<file path="src/rtl/mem_arb_pkg.sv">
// Shared definitions for the two-port data-memory arbiter: access sizes,
// FSM states and the natural-alignment rule.
package mem_arb_pkg;

   typedef enum logic [1:0] {
      MT_BYTE  = 2'b00,
      MT_HALF  = 2'b01,
      MT_WORD  = 2'b10,
      MT_DWORD = 2'b11
   } mem_type_e;

   typedef enum logic [1:0] {
      S_IDLE   = 2'b00,
      S_ACCESS = 2'b01,
      S_RESP   = 2'b10
   } arb_state_e;

   // An access is aligned when the low address bits below its size are zero.
   function automatic logic is_aligned(input mem_type_e t, input logic [2:0] a);
      logic ok;
      case (t)
         MT_BYTE: ok = 1'b1;
         MT_HALF: ok = (a[0] == 1'b0);
         MT_WORD: ok = (a[1:0] == 2'b00);
         default: ok = (a == 3'b000);
      endcase
      return ok;
   endfunction

endpackage

</file>
<file path="src/rtl/data_mem_arbiter_if.sv">
// Requester-side bus of the data-memory arbiter: two request ports sharing
// one response channel.
interface data_mem_arbiter_if #(
   parameter int ADDR_W = 64,
   parameter int DATA_W = 64
);
   logic [1:0]             req_valid;
   logic [1:0]             req_ready;
   logic [1:0]             req_write;
   logic [1:0][1:0]        req_type;
   logic [1:0][ADDR_W-1:0] req_addr;
   logic [1:0][DATA_W-1:0] req_wdata;
   logic [1:0]             resp_valid;
   logic [DATA_W-1:0]      resp_rdata;
   logic                   resp_err;

   modport master (
      output req_valid, req_write, req_type, req_addr, req_wdata,
      input  req_ready, resp_valid, resp_rdata, resp_err
   );

   modport slave (
      input  req_valid, req_write, req_type, req_addr, req_wdata,
      output req_ready, resp_valid, resp_rdata, resp_err
   );
endinterface

</file>
<file path="src/rtl/rr_arbiter2.sv">
// Two-way round-robin grant. On a tie the port that was not granted last wins;
// the history bit resets to 1 so port 0 wins the first tie.
module rr_arbiter2 (
   input  logic       clk,
   input  logic       reset,
   input  logic [1:0] req_i,
   input  logic       en_i,
   output logic [1:0] gnt_o
);
   logic last_q, last_d;

   always_comb begin
      // NOTE: every output gets a default first, so no path leaves it unassigned and no latch is inferred.
      gnt_o  = 2'b00;
      last_d = last_q;
      case (req_i)
         2'b01:   gnt_o = 2'b01;
         2'b10:   gnt_o = 2'b10;
         2'b11:   gnt_o = last_q ? 2'b01 : 2'b10;
         default: gnt_o = 2'b00;
      endcase
      if (en_i && (|req_i)) last_d = gnt_o[1];
   end

   always_ff @(posedge clk) begin
      // NOTE: state registers use non-blocking assignments so every flop samples pre-edge values.
      if (reset) last_q <= 1'b1;
      else       last_q <= last_d;
   end
endmodule

</file>
<file path="src/rtl/data_mem_arbiter.sv">
// Shares one combinational-read DataMemory between the core LSU (port 0) and a
// debug/DMA port (port 1): grant, one memory cycle, one response cycle.
module data_mem_arbiter
   import mem_arb_pkg::*;
#(
   parameter int ADDR_W = 64,
   parameter int DATA_W = 64
) (
   input  logic              clk,
   input  logic              reset,
   data_mem_arbiter_if.slave req_if,
   output logic              mem_read,
   output logic              mem_write,
   output logic [1:0]        MemType,
   output logic [ADDR_W-1:0] address,
   output logic [DATA_W-1:0] write_data,
   input  logic [DATA_W-1:0] read_data
);
   arb_state_e        state_q, state_d;
   logic              port_q, port_d;
   logic              write_q, write_d;
   mem_type_e         type_q, type_d;
   logic [ADDR_W-1:0] addr_q, addr_d;
   logic [DATA_W-1:0] wdata_q, wdata_d;
   logic [DATA_W-1:0] rdata_q, rdata_d;
   logic              err_q, err_d;

   logic [1:0] gnt;
   logic       gnt_idx;
   logic       grant_en;
   logic [1:0] ready_c;
   logic [1:0] resp_valid_c;
   logic       mem_read_c, mem_write_c;

   assign gnt_idx = gnt[1];

   rr_arbiter2 u_rr (
      .clk   (clk),
      .reset (reset),
      .req_i (req_if.req_valid),
      .en_i  (grant_en),
      .gnt_o (gnt)
   );

   always_comb begin
      state_d      = state_q;
      port_d       = port_q;
      write_d      = write_q;
      type_d       = type_q;
      addr_d       = addr_q;
      wdata_d      = wdata_q;
      rdata_d      = rdata_q;
      err_d        = err_q;
      grant_en     = 1'b0;
      ready_c      = 2'b00;
      resp_valid_c = 2'b00;
      mem_read_c   = 1'b0;
      mem_write_c  = 1'b0;
      case (state_q)
         S_IDLE: begin
            // No grant while reset is held, so nothing is accepted and then abandoned.
            grant_en = (|req_if.req_valid) && !reset;
            if (grant_en) begin
               ready_c = gnt;
               port_d  = gnt_idx;
               write_d = req_if.req_write[gnt_idx];
               type_d  = mem_type_e'(req_if.req_type[gnt_idx]);
               addr_d  = req_if.req_addr[gnt_idx];
               wdata_d = req_if.req_wdata[gnt_idx];
               rdata_d = '0;
               err_d   = !is_aligned(mem_type_e'(req_if.req_type[gnt_idx]),
                                     req_if.req_addr[gnt_idx][2:0]);
               state_d = err_d ? S_RESP : S_ACCESS;
            end
         end
         S_ACCESS: begin
            // Strobes stay ungated by reset: a write on the reset edge still commits.
            mem_write_c = write_q;
            mem_read_c  = !write_q;
            rdata_d     = write_q ? '0 : read_data;
            state_d     = S_RESP;
         end
         S_RESP: begin
            resp_valid_c[port_q] = !reset;
            state_d              = S_IDLE;
         end
         default: state_d = S_IDLE;
      endcase
   end

   always_ff @(posedge clk) begin
      if (reset) begin
         state_q <= S_IDLE;
         port_q  <= 1'b0;
         write_q <= 1'b0;
         type_q  <= MT_BYTE;
         addr_q  <= '0;
         wdata_q <= '0;
         rdata_q <= '0;
         err_q   <= 1'b0;
      end else begin
         state_q <= state_d;
         port_q  <= port_d;
         write_q <= write_d;
         type_q  <= type_d;
         addr_q  <= addr_d;
         wdata_q <= wdata_d;
         rdata_q <= rdata_d;
         err_q   <= err_d;
      end
   end

   assign req_if.req_ready  = ready_c;
   assign req_if.resp_valid = resp_valid_c;
   assign req_if.resp_rdata = rdata_q;
   assign req_if.resp_err   = err_q;
   assign mem_read          = mem_read_c;
   assign mem_write         = mem_write_c;
   assign MemType           = type_q;
   assign address           = addr_q;
   assign write_data        = wdata_q;
endmodule

</file>
<file path="src/flat_wrapper.sv">
// flat-port wrapper written by rule: the top's interface ports become plain ports
module data_mem_arbiter_flat import mem_arb_pkg::*;
#(
   parameter int ADDR_W = 64,
   parameter int DATA_W = 64
)
  (clk, reset, mem_read, mem_write, MemType, address, write_data, read_data, req_if_req_valid, req_if_req_write, req_if_req_type, req_if_req_addr, req_if_req_wdata, req_if_req_ready, req_if_resp_valid, req_if_resp_rdata, req_if_resp_err);
  data_mem_arbiter_if #(.ADDR_W(ADDR_W), .DATA_W(DATA_W)) req_if_i ();
  input  logic clk;
  input  logic reset;
  output logic mem_read;
  output logic mem_write;
  output logic [1:0] MemType;
  output logic [ADDR_W-1:0] address;
  output logic [DATA_W-1:0] write_data;
  input  logic [DATA_W-1:0] read_data;
  input wire logic [$bits(req_if_i.req_valid)-1:0] req_if_req_valid;
  input wire logic [$bits(req_if_i.req_write)-1:0] req_if_req_write;
  input wire logic [$bits(req_if_i.req_type)-1:0] req_if_req_type;
  input wire logic [$bits(req_if_i.req_addr)-1:0] req_if_req_addr;
  input wire logic [$bits(req_if_i.req_wdata)-1:0] req_if_req_wdata;
  output wire logic [$bits(req_if_i.req_ready)-1:0] req_if_req_ready;
  output wire logic [$bits(req_if_i.resp_valid)-1:0] req_if_resp_valid;
  output wire logic [$bits(req_if_i.resp_rdata)-1:0] req_if_resp_rdata;
  output wire logic [$bits(req_if_i.resp_err)-1:0] req_if_resp_err;
  assign req_if_i.req_valid = req_if_req_valid;
  assign req_if_i.req_write = req_if_req_write;
  assign req_if_i.req_type = req_if_req_type;
  assign req_if_i.req_addr = req_if_req_addr;
  assign req_if_i.req_wdata = req_if_req_wdata;
  assign req_if_req_ready = req_if_i.req_ready;
  assign req_if_resp_valid = req_if_i.resp_valid;
  assign req_if_resp_rdata = req_if_i.resp_rdata;
  assign req_if_resp_err = req_if_i.resp_err;
  data_mem_arbiter #(.ADDR_W(ADDR_W), .DATA_W(DATA_W)) u_core (.clk(clk), .reset(reset), .req_if(req_if_i), .mem_read(mem_read), .mem_write(mem_write), .MemType(MemType), .address(address), .write_data(write_data), .read_data(read_data));
endmodule
</file>
<file path="config.mk">
export PLATFORM = ihp-sg13g2
export DESIGN_NAME = data_mem_arbiter_flat
export DESIGN_NICKNAME = d
export VERILOG_FILES = /design/src/rtl/mem_arb_pkg.sv /design/src/rtl/data_mem_arbiter_if.sv /design/src/rtl/rr_arbiter2.sv /design/src/rtl/data_mem_arbiter.sv /design/src/flat_wrapper.sv
export SDC_FILE = /design/constraint.sdc
export NUM_CORES = 1
export LEC_CHECK = 0
export ABC_AREA = 1
export BUFFER_PORTS_ARGS = -buffer_cell sg13g2_buf_2
export CORE_MARGIN = 20
export CORE_UTILIZATION = 50
export CTS_BUF_LIST = sg13g2_buf_4 sg13g2_buf_8
export DETAILED_ROUTE_END_ITERATION = 10
export PLACE_DENSITY = 0.86
export SYNTH_ARGS = -nofsm -noshare
export SYNTH_HDL_FRONTEND = slang
export SYNTH_HIERARCHICAL = 1
export SYNTH_SLANG_ARGS = --single-unit
</file>
<file path="constraint.sdc">
create_clock -name clk -period 1.59 [get_ports clk]
set_clock_uncertainty 0.2 [all_clocks]
set_input_delay 0.318 -clock clk [delete_from_list [all_inputs] [get_ports clk]]
set_output_delay 0.318 -clock clk [all_outputs]
set_load 0.05 [all_outputs]
</file>
# Yosys cells after proc, flatten, opt, wreduce, memory -nomap -nowiden
# Index checks and enable logic that the tools add are counted.
[word_totals]
reg_bits = 200
output_inout_bits = 201
in_bits = 330
[op_classes]
eq_ne = 8
order_cmp = 3
n_reduce_logical = 14
bitwise = 2
muxes = 27
[op_table]
columns = ["operator", "n"]
rows = [
  ["2-to-1 mux 64 bit", 6],
  ["one-hot mux 64 bit (2 select lines)", 1],
  ["2-to-1 mux 2 bit", 8],
  ["equality test 2 bit, second input constant", 4],
  ["2-to-1 mux 1 bit", 8],
  ["equality test 2 x 1 -> 1 bit, second input constant", 3],
  ["zero test 2 bit", 3],
  ["one-hot mux 2 bit (3 select lines)", 1],
  ["< comparator 1 x 2 -> 1 bit, second input constant", 2],
  ["one-hot mux 2 bit (2 select lines)", 1],
  ["AND reduction 2 bit", 2],
  ["logical AND 1 bit", 3],
  ["zero test 1 bit", 3],
  ["zero test 3 bit", 1],
  ["one-hot mux 1 bit (3 select lines)", 1],
  ["AND 2 bit", 1],
  ["inequality test 2 x 1 -> 1 bit, second input constant", 1],
  ["nonzero test 2 bit", 1],
  ["OR reduction 2 bit", 1],
  ["demux 1 bit (select 1 bit)", 1],
  [">= comparator 1 bit, second input constant", 1],
  ["NOT 1 bit", 1],
]

# Logic depth before layout (Yosys ltp)
# Gate-level depths: netlist of the first run.
[depth]
word_depth = 11
mapped_depth = 10

# By module
# The synthesis of the first run kept the hierarchy.
[modules_own_cells]
columns = ["module", "cells_per_inst", "n_inst", "area_per_inst_um2"]
rows = [
  ["data_mem_arbiter", 1186, 1, 19258.0],
  ["rr_arbiter2", 12, 1, 136.1],
]

# Worst setup path before layout of the first run
# No wires, ideal clock.
[synth_timing]
path_type = "input port to output port"
start = "in reset"
end = "out req_if_resp_valid[1]"
required_time_ns = 1.072
t_arrival_ns = 1.217
path_stages = 3
path_slack_ns = -0.145
path_buffers = 2
path_cell_list = "buf_4 > buf_1 > nor4_1"
[synth_via]
elab_chain_len = 3
[synth_rtl]
columns = ["item", "line_no", "source"]
rows = [
  ["from (decl)", "flat_wrapper.sv:10", "input logic reset;"],
  ["zero test 1 bit", "data_mem_arbiter.sv:84", "resp_valid_c[port_q] = !reset;"],
  ["AND 2 bit (no source line)", "-", ""],
  ["2-to-1 mux 2 bit", "data_mem_arbiter.sv:59", "case (state_q)"],
  ["to (decl)", "flat_wrapper.sv:23", "output wire logic [$bits(req_if_i.resp_valid)-1:0] req_if_resp_valid;"],
]
# Every way passes these cells.

# Worst setup path after layout of the first run
[layout_timing]
start = "reg u_core.state_q[1]"
end = "out req_if_req_ready[1]"
[layout_via]
elab_chain_len = 2
[layout_rtl]
columns = ["item", "line_no", "source"]
rows = [
  ["from (decl)", "data_mem_arbiter.sv:19", "arb_state_e state_q, state_d;"],
  ["from (signal assigned)", "data_mem_arbiter.sv:102", "state_q <= state_d;"],
  ["zero test 2 bit", "data_mem_arbiter.sv:59", ""],
  ["2-to-1 mux 2 bit", "data_mem_arbiter.sv:59", ""],
  ["to (decl)", "flat_wrapper.sv:22", "output wire logic [$bits(req_if_i.req_ready)-1:0] req_if_req_ready;"],
]
# Every way passes these cells.

==> results of run 1 <==
## power by group through the flow
stage	combinational (W)	clock [W]	sequential (W)
CTS	0.00248	0.00372	0.00735
detailed placement	0.00238	0	0.00741
floorplan	0.00107	0	0.00788
finish	0.00259	0.00376	0.00736
global route	0.00275	0.00397	0.00737
global placement	0.00232	0	0.00739
## Yosys cell counts, drive strengths merged
cell,instances,share of area (%)
nand3,67,3.1
dfrbpq,200,51
nor4,2,0.11
nand2b,127,7.6
tiehi,2,0.075
nor2,13,0.52
nand2,212,8.0
nor2b,128,6.0
a21oi,324,16
or2,1,0.047
nor3,4,0.19
inv,11,0.47
o21ai,2,0.094
buf,104,7.0
a21o,1,0.065
## state kept, by name, summed over array words and instances, names as in the netlist
signal and count:
u_core/MemType 2, u_core/address 64, u_core/port_q 1, u_core/req_if.resp_err 1
u_core/req_if.resp_rdata 64, u_core/state_q 2, u_core/u_rr/last_q 1, u_core/write_data 64
u_core/write_q 1
## path summary, 6_finish.rpt
path | from | end | slack (ns) | cells past startpoint
worst max-delay path | u_core/state_q[1] | req_if_req_ready[1] | 0.009 | 7
worst min-delay path | read_data[5] | u_core/req_if.resp_rdata[5] | 0.03 | 3
worst max register to register | u_core/state_q[0] | u_core/address[50] | 0.06 | 9
worst min register to register | u_core/write_data[32] | u_core/write_data[32] | 0.10 | 2
## per-layer routing
metal	wire, um	global-route usage (%)
Metal5	62	0
Metal3	27300	21.4
Metal2	33200	36.8
Metal4	4660	0.712
## per-stage QoR
step           utilization (%)  cell area [um2]  setup TNS [ns]
2_1_floorplan                -            20900               0
3_3_place_gp              69.0            26100          -0.280
3_5_place_dp              69.0            26100           -3.10
4_1_cts                   74.8            28300         -0.0116
5_1_grt                   75.2            28500          -0.250
6_report                  75.2            28500               0
## cells by family after synthesis
| kind of cell | synth area share [%] |
|---|---|
| AO/OA/AOI/OAI | 16.3 |
| buffers and inverters | 7.49 |
| flip-flops | 50.5 |
| other | 0.0748 |
| AND/OR/NAND/NOR | 25.6 |
## layout by cell type (no fill, tap or decap), drive strengths merged
cell         synthesis  final
nor2                13     13
o21ai                2      2
nand2              212    212
nand3               67     67
nor4                 2      2
nor3                 4      4
a21oi              324    324
or2                  1      1
buf                104    782
dfrbpq             200    200
tiehi                2    200
nor2b              128    128
dlygate4sd3          0     61
a21o                 1      1
nand2b             127    127
inv                 11     19
## cell type report
cell class | instances | area share (%)
Timing Repair Buffer | 794 | 27.3
Tie cell | 200 | 5.10
Clock buffer | 49 | 4.06
Inverter | 11 | 0.331
Sequential cell | 200 | 34.4
Clock inverter | 8 | 0.153
Multi-Input combinational cell | 881 | 28.7
## repair_timing
item	4_1_cts	5_1_grt
setup buffers	3	5
hold endpoints to repair	57	4
hold buffers	57	4
pin swaps	2	3
endpoints found under the setup margin	3	31
gates resized for setup	9	15
## critical path, cell delays in order, from the launching register on
cell and delay [ns]:
dfrbpq_2 0.19, nor2_2 0.07, nand3_1 0.16, buf_8 0.13, inv_16 0.03, nand2_2 0.04
inv_2 0.05, buf_8 0.09
==> summary.md, run 1 <==
| Metric | Value |
|---|---|
| Status | `finished, violations left` |
| Failing checks | `max-fanout violations` |
| Worst EP required | `1.07 ns` |
| RSZ-0062 raised after global routing | `true` |
| Htree depth | `5` |
| Fraction of the yosys area taken by sequential cells | `50.5%` |
| Hpwl dp | `48,600 um` |
| First-pass GRT wire length | `around 90,000 um` |
| FILL cells | `between 1.5k and 2k` |
| Yosys cell types | `25` |
| Number of buffers created by CTS | `49` |
| F_max | `0.633 GHz` |
| # setup viols final | `0` |
| Vias per cell | `between 5 and 6` |
| Initial antenna violation count | `0` |
| Row Count | `51` |
| Multi-input logic area | `between 8000 and 9000 um2` |
| Die Width | `237 um` |
| Ys Warns | `5` |
| Synthesis-to-layout area growth | `46.8%` |
| Deepest clock path buffer count | `3` |
| Final Critical Period | `around 1.6 ns` |
| Synth Area per Inst | `approximately 16 um2` |
| IO Port Bufs | `530` |
| Chip Height | `~240 um` |
| Int Pwr | `0.0106 W` |
| Final Power | `around 0.014 W` |
| Core Footprint | `37,800 um2` |
| Worst Path Arrival | `between 1 and 1.5 ns` |
| Placement Setup Slack | `-0.129 ns` |
| Initial Util | `approximately 51%` |
| CTS Root Cell | `buf_8` |
| Psw | `approximately 0.0032 W` |
| WL final | `about 65,000 um` |
| CTS tree | `done` |
| Seq pwr share | `a little over half` |
| Startpoint types | `register` |
| Total GRT Usage | `between 10 and 15%` |
| Synthesized instance count | `1,198` |
| Routed Antenna Nets | `0` |
| Syn Std Cell Area | `~19,000 um2` |
| Final hold slack | `0.0267 ns` |
| Initial drt markers | `roughly 1.1k` |
| Period utilization | `slightly below 100%` |
| Worst min-delay path class | `in2reg` |
| Clock sink total | `200` |
| Max Slew Vio Count | `0` |
| Total congestion overflow | `0` |
| Slew margin rel. | `between 90 and 100%` |
| Worst Slack Setup Final | `a little over 0.009 ns` |
| Final hold vios | `0` |
| Layout Cells excl Fill | `2,143` |
| Largest net degree at the start of global routing | `17` |
| Vias in the first global route | `around 12k` |
| Reg area | `9800 um2` |
| Max-fanout violation count | `1` |
| Setup crit end kind | `primary output` |
| Clock latency on the worst-skew pair | `~0.31 ns` |
| CTS clk-pin slew, worst paths | `approximately 0.030 ns` |
| Combinational fraction of design power | `about a fifth` |
| Synth Register Bits | `200` |
| Die Footprint | `~56,000 um2` |
| DRC viols | `0` |
| Sw Ratio | `23.0%` |
| Worst vdd ir | `25.4 mV` |
| Via Count | `12.1k` |
| Clock power share | `between 20% and 30%` |
| Kind of critical path | `reg2out` |
| Critical Path Fanout Max | `4` |
| Lkg Pwr | `about 800 nW` |
| Placer Congestion | `around 0.66` |
| Io pins | `~530` |
| Worst slew pin tran | `about 0.24 ns` |
| Pwr dens | `slightly below 500 nW/um2` |
| Count of nets after finishing | `roughly 2.5k` |
| First drt pass iteration count | `5` |
| N_diodes | `0` |
| DR WL/cell | `about 30 um` |
| Fraction of layout instances using a drive strength above 1 | `34.8%` |
| # Taps | `0` |
| Dpl cells | `around 2.0k` |
| Maxcap violations | `0` |
Power figures use the tool's default switching activity.
==> run 2: changes to the inputs <==
--- a/config.mk
+++ b/config.mk
@@ -5,13 +5,13 @@
 export SDC_FILE = /design/constraint.sdc
 export NUM_CORES = 1
 export LEC_CHECK = 0
-export ABC_AREA = 1
 export BUFFER_PORTS_ARGS = -buffer_cell sg13g2_buf_2
 export CORE_MARGIN = 20
-export CORE_UTILIZATION = 50
+export CORE_UTILIZATION = 49
 export CTS_BUF_LIST = sg13g2_buf_4 sg13g2_buf_8
 export DETAILED_ROUTE_END_ITERATION = 10
-export PLACE_DENSITY = 0.86
+export PLACE_DENSITY = 0.85
+export REMOVE_ABC_BUFFERS = 1
 export SYNTH_ARGS = -nofsm -noshare
 export SYNTH_HDL_FRONTEND = slang
 export SYNTH_HIERARCHICAL = 1
==> summary.md, run 2 <==
| Metric | Value |
|---|---|
| Status | `finished, violations left` |
| Failing checks | `max-fanout violations` |
| Hpwl dp | `47,000 um (-3.4%)` |
| DRC viols | `0 (unchanged)` |
| Maxcap violations | `0 (unchanged)` |
| Io pins | `531 (unchanged)` |
| Commonest non-fill, non-tap cell in the layout | `buf_2` |
| Pwr dens | `506 nW/um2 (+5.2%)` |
| Setup crit end kind | `primary output` |
| Die Footprint | `55,200 um2 (-1.7%)` |
| CTS tree | `done` |
| Count of nets after finishing | `2,274 (-7.8%)` |
| Seq pwr share | `53.3% (-0.4 points)` |
| Clock sink total | `200 (unchanged)` |
| N_diodes | `0 (unchanged)` |
| Row Count | `50 (-2.0%)` |
| Htree depth | `5 (unchanged)` |
| First drt pass iteration count | `4 (-1)` |
| # Taps | `0 (unchanged)` |
| Period utilization | `97.0% (-2.4 points)` |
| Die Width | `235 um (-0.85%)` |
| Synth Area per Inst | `18.0 um2 (+11%)` |
| CTS Root Cell | `buf_8` |
| Ys Warns | `5 (unchanged)` |
| Clock power share | `26.7% (-0.8 points)` |
| Synthesis-to-layout area growth | `48.9%` |
| Sw Ratio | `23.5% (+0.46 points)` |
| Placer Congestion | `0.665 (+1.2%)` |
| First-pass GRT wire length | `87,300 um (-3.1%)` |
| # setup viols final | `0 (unchanged)` |
| Vias per cell | `5.47 (-3.0%)` |
| Setup tns final | `0 ns (unchanged)` |
| IO Port Bufs | `530 (unchanged)` |
| Worst min-delay path class | `in2reg` |
| Final hold vios | `0 (unchanged)` |
| Top cells by area, synth | `dfrbpq_1 53%, mux2_1 13%, nor2_1 10%, nor3_2 5.3%, nor3_1 3.5%` |
| Clock latency on the worst-skew pair | `0.31 ns (about the same)` |
| Lkg Pwr | `815 nW (-0.39%)` |
| CP max-delay cell | `or4_1` |
| Syn Std Cell Area | `18,600 um2 (-4.0%)` |
| Max stage delay on crit path | `0.29 ns (+0.10 ns)` |
| CP top delay family | `simple AND/OR/NAND/NOR gates` |
| Critical Path Fanout Max | `4 (unchanged)` |
| Via Count | `10.7k (-12%)` |
| Initial Util | `50.7% (-0.57 points)` |
| Number of buffers created by CTS | `49 (unchanged)` |
| Metal2 wire length | `30,900 um (-6.9%)` |
| Fraction of the yosys area taken by sequential cells | `52.6% (+2.1 points)` |
| F_max | `0.648 GHz (+2.5%)` |
| Most frequent cell after synthesis | `nor2_1` |
| Initial drt markers | `743 (-30%)` |
| Top cell type's share of synthesized area | `52.6% (+2.1 points)` |
| Design Area, Final | `27,700 um2 (-2.7%)` |
| Psw | `0.00329 W (+4.4%)` |
| Max-fanout violation count | `1 (unchanged)` |
| FILL cells | `1,471 (-7.4%)` |
| Worst Path Arrival | `1.02 ns (-0.04 ns)` |
| Multi-input logic area | `7300 um2 (-11%)` |
| Total GRT Usage | `14.3% (about the same)` |
| Routed Antenna Nets | `0 (unchanged)` |
| WL Metal4 | `3200 um (-31%)` |
| Reg2Reg Setup Slack | `0.09 ns (+0.03 ns)` |
| Worst slew pin tran | `0.230 ns (-0.00915 ns)` |
| Synth Register Bits | `200 (unchanged)` |
| CTS clk-pin slew, worst paths | `0.03 ns (about the same)` |
| Critical path buffer and inverter count | `2 (-2)` |
| Placed cell areas | `25,400 um2 (-2.7%)` |
| Startpoint types | `register` |
| Most used DFF post-synth | `dfrbpq_1` |
| RSZ-0062 raised after global routing | `true` |
| Initial antenna violation count | `0 (unchanged)` |
| Worst Slack Setup Final | `0.0472 ns (+0.0378 ns)` |
| Deepest clock path buffer count | `3 (unchanged)` |
| Final Power | `0.0140 W (+2.4%)` |
| Slew margin rel. | `90.8% (+0.37 points)` |
| Reg area | `9800 um2 (about the same)` |
| Routed wl Metal3 | `27,900 um (+2.1%)` |
| Worst vdd ir | `11.3 mV (-55%)` |
| DR WL/cell | `31.8 um (+4.4%)` |
| CP Cell Sequence | `or4_1 -> inv_8 -> and2_2 -> buf_8` |
| Final Critical Period | `1.54 ns (-0.0378 ns)` |
| Largest net degree at the start of global routing | `17 (unchanged)` |
| Vias in the first global route | `10.9k (-7.1%)` |
| Worst EP required | `1.07 ns (about the same)` |
| Kind of critical path | `reg2out` |
| Dominant cell type by area after synthesis | `dfrbpq_1` |
| Fraction of layout instances using a drive strength above 1 | `36.7% (+1.9 points)` |
| Core Footprint | `36,700 um2 (-2.9%)` |
| Int Pwr | `0.0107 W (+1.8%)` |
| Most frequent cells in the layout | `551 x buf_2, 267 x nor2_1, 200 x tiehi` |
| WL final | `62,100 um (-5.0%)` |
| Combinational fraction of design power | `20.0% (+1.1 points)` |
| Synthesized instance count | `1,034 (-14%)` |
| Final hold slack | `0.0342 ns (+0.00749 ns)` |
| Total congestion overflow | `0 (unchanged)` |
| Top post-synthesis cells by count | `267 x nor2_1, 200 x dfrbpq_1, 132 x mux2_1` |
| Yosys cell types | `25 (unchanged)` |
| Max Slew Vio Count | `0 (unchanged)` |
| Placement Setup Slack | `-0.0147 ns (+0.115 ns)` |
| Chip Height | `235 um (-0.85%)` |
## run 2: cell types whose count changed after synthesis, moves of 68 or more
cell / change
a21oi_1: -283
mux2_1: +132
nor2b_1: -127
nor3_1: +68
nand2_1: -144
nor2_1: +256
## run 2: worst reg2reg max path, delay by kind of cell (launching register included)
family                 cells  stage delay, ns
DFF                        1            0.19
and+or+nand+nor            3            0.50
buffers and inverters      5            0.51
## run 2: cells by family after synthesis
| logic type | share of synthesized area [%] |
|---|---|
| AND/OR/NAND/NOR | 22.7 |
| flip-flops | 52.6 |
| other | 0.0780 |
| buffers and inverters | 8.15 |
| multiplexers | 12.9 |
| AO/OA/AOI/OAI | 3.57 |
## run 2: path summary, 6_finish.rpt
check	to	cells past startpoint	start
worst max-delay path	req_if_req_ready[0]	4	u_core/state_q[1]
worst min-delay path	u_core/req_if.resp_rdata[30]	3	read_data[30]
worst max register to register	u_core/write_data[40]	8	u_core/state_q[1]
worst min register to register	u_core/req_if.resp_rdata[28]	2	u_core/req_if.resp_rdata[28]
## run 2: repair_timing
item / CTS / global route
hold buffers: 60 / 1
pin swaps: 2 / 3
setup buffers: 3 / 4
resized for setup: 8 / 4
hold endpoints to repair: 60 / 1
endpoints found under the setup margin: 2 / 2
## run 2: cell type report
type                       count  share of cell area, %
timing repair buffer         735                   27.3
tie                          200                   5.24
clock buffer                  49                   4.17
inverter                      71                   1.45
clock inverter                 8                  0.157
multi-input combinational    687                   26.3
sequential                   200                   35.4
## run 2: power by group through the flow
| stage | clock network, W | logic [W] | registers [W] |
|---|---|---|---|
| 2_1_floorplan | 0 | 0.00112 | 0.00813 |
| 3_3_place_gp | 0 | 0.00258 | 0.00751 |
| 3_5_place_dp | 0 | 0.00263 | 0.00753 |
| 4_1_cts | 0.00373 | 0.00275 | 0.00747 |
| 5_1_grt | 0.00398 | 0.00297 | 0.00750 |
| 6_report | 0.00375 | 0.00281 | 0.00748 |
## run 2: metal layers
layer	share of wire, %	vias up	track usage [%]
Metal4	5.2	6	0.763
Metal3	45	428	22.7
Metal2	50	5081	35.2
Metal1	-	5159	-
Metal5	0.031	-	0
## run 2: per-stage QoR
stage          utilization [%]  instances
2_1_floorplan                -       1158
5_1_grt                   75.4       1950
3_3_place_gp              69.2       1825
6_report                  75.4       1950
4_1_cts                   75.3       1945
3_5_place_dp              69.2       1825
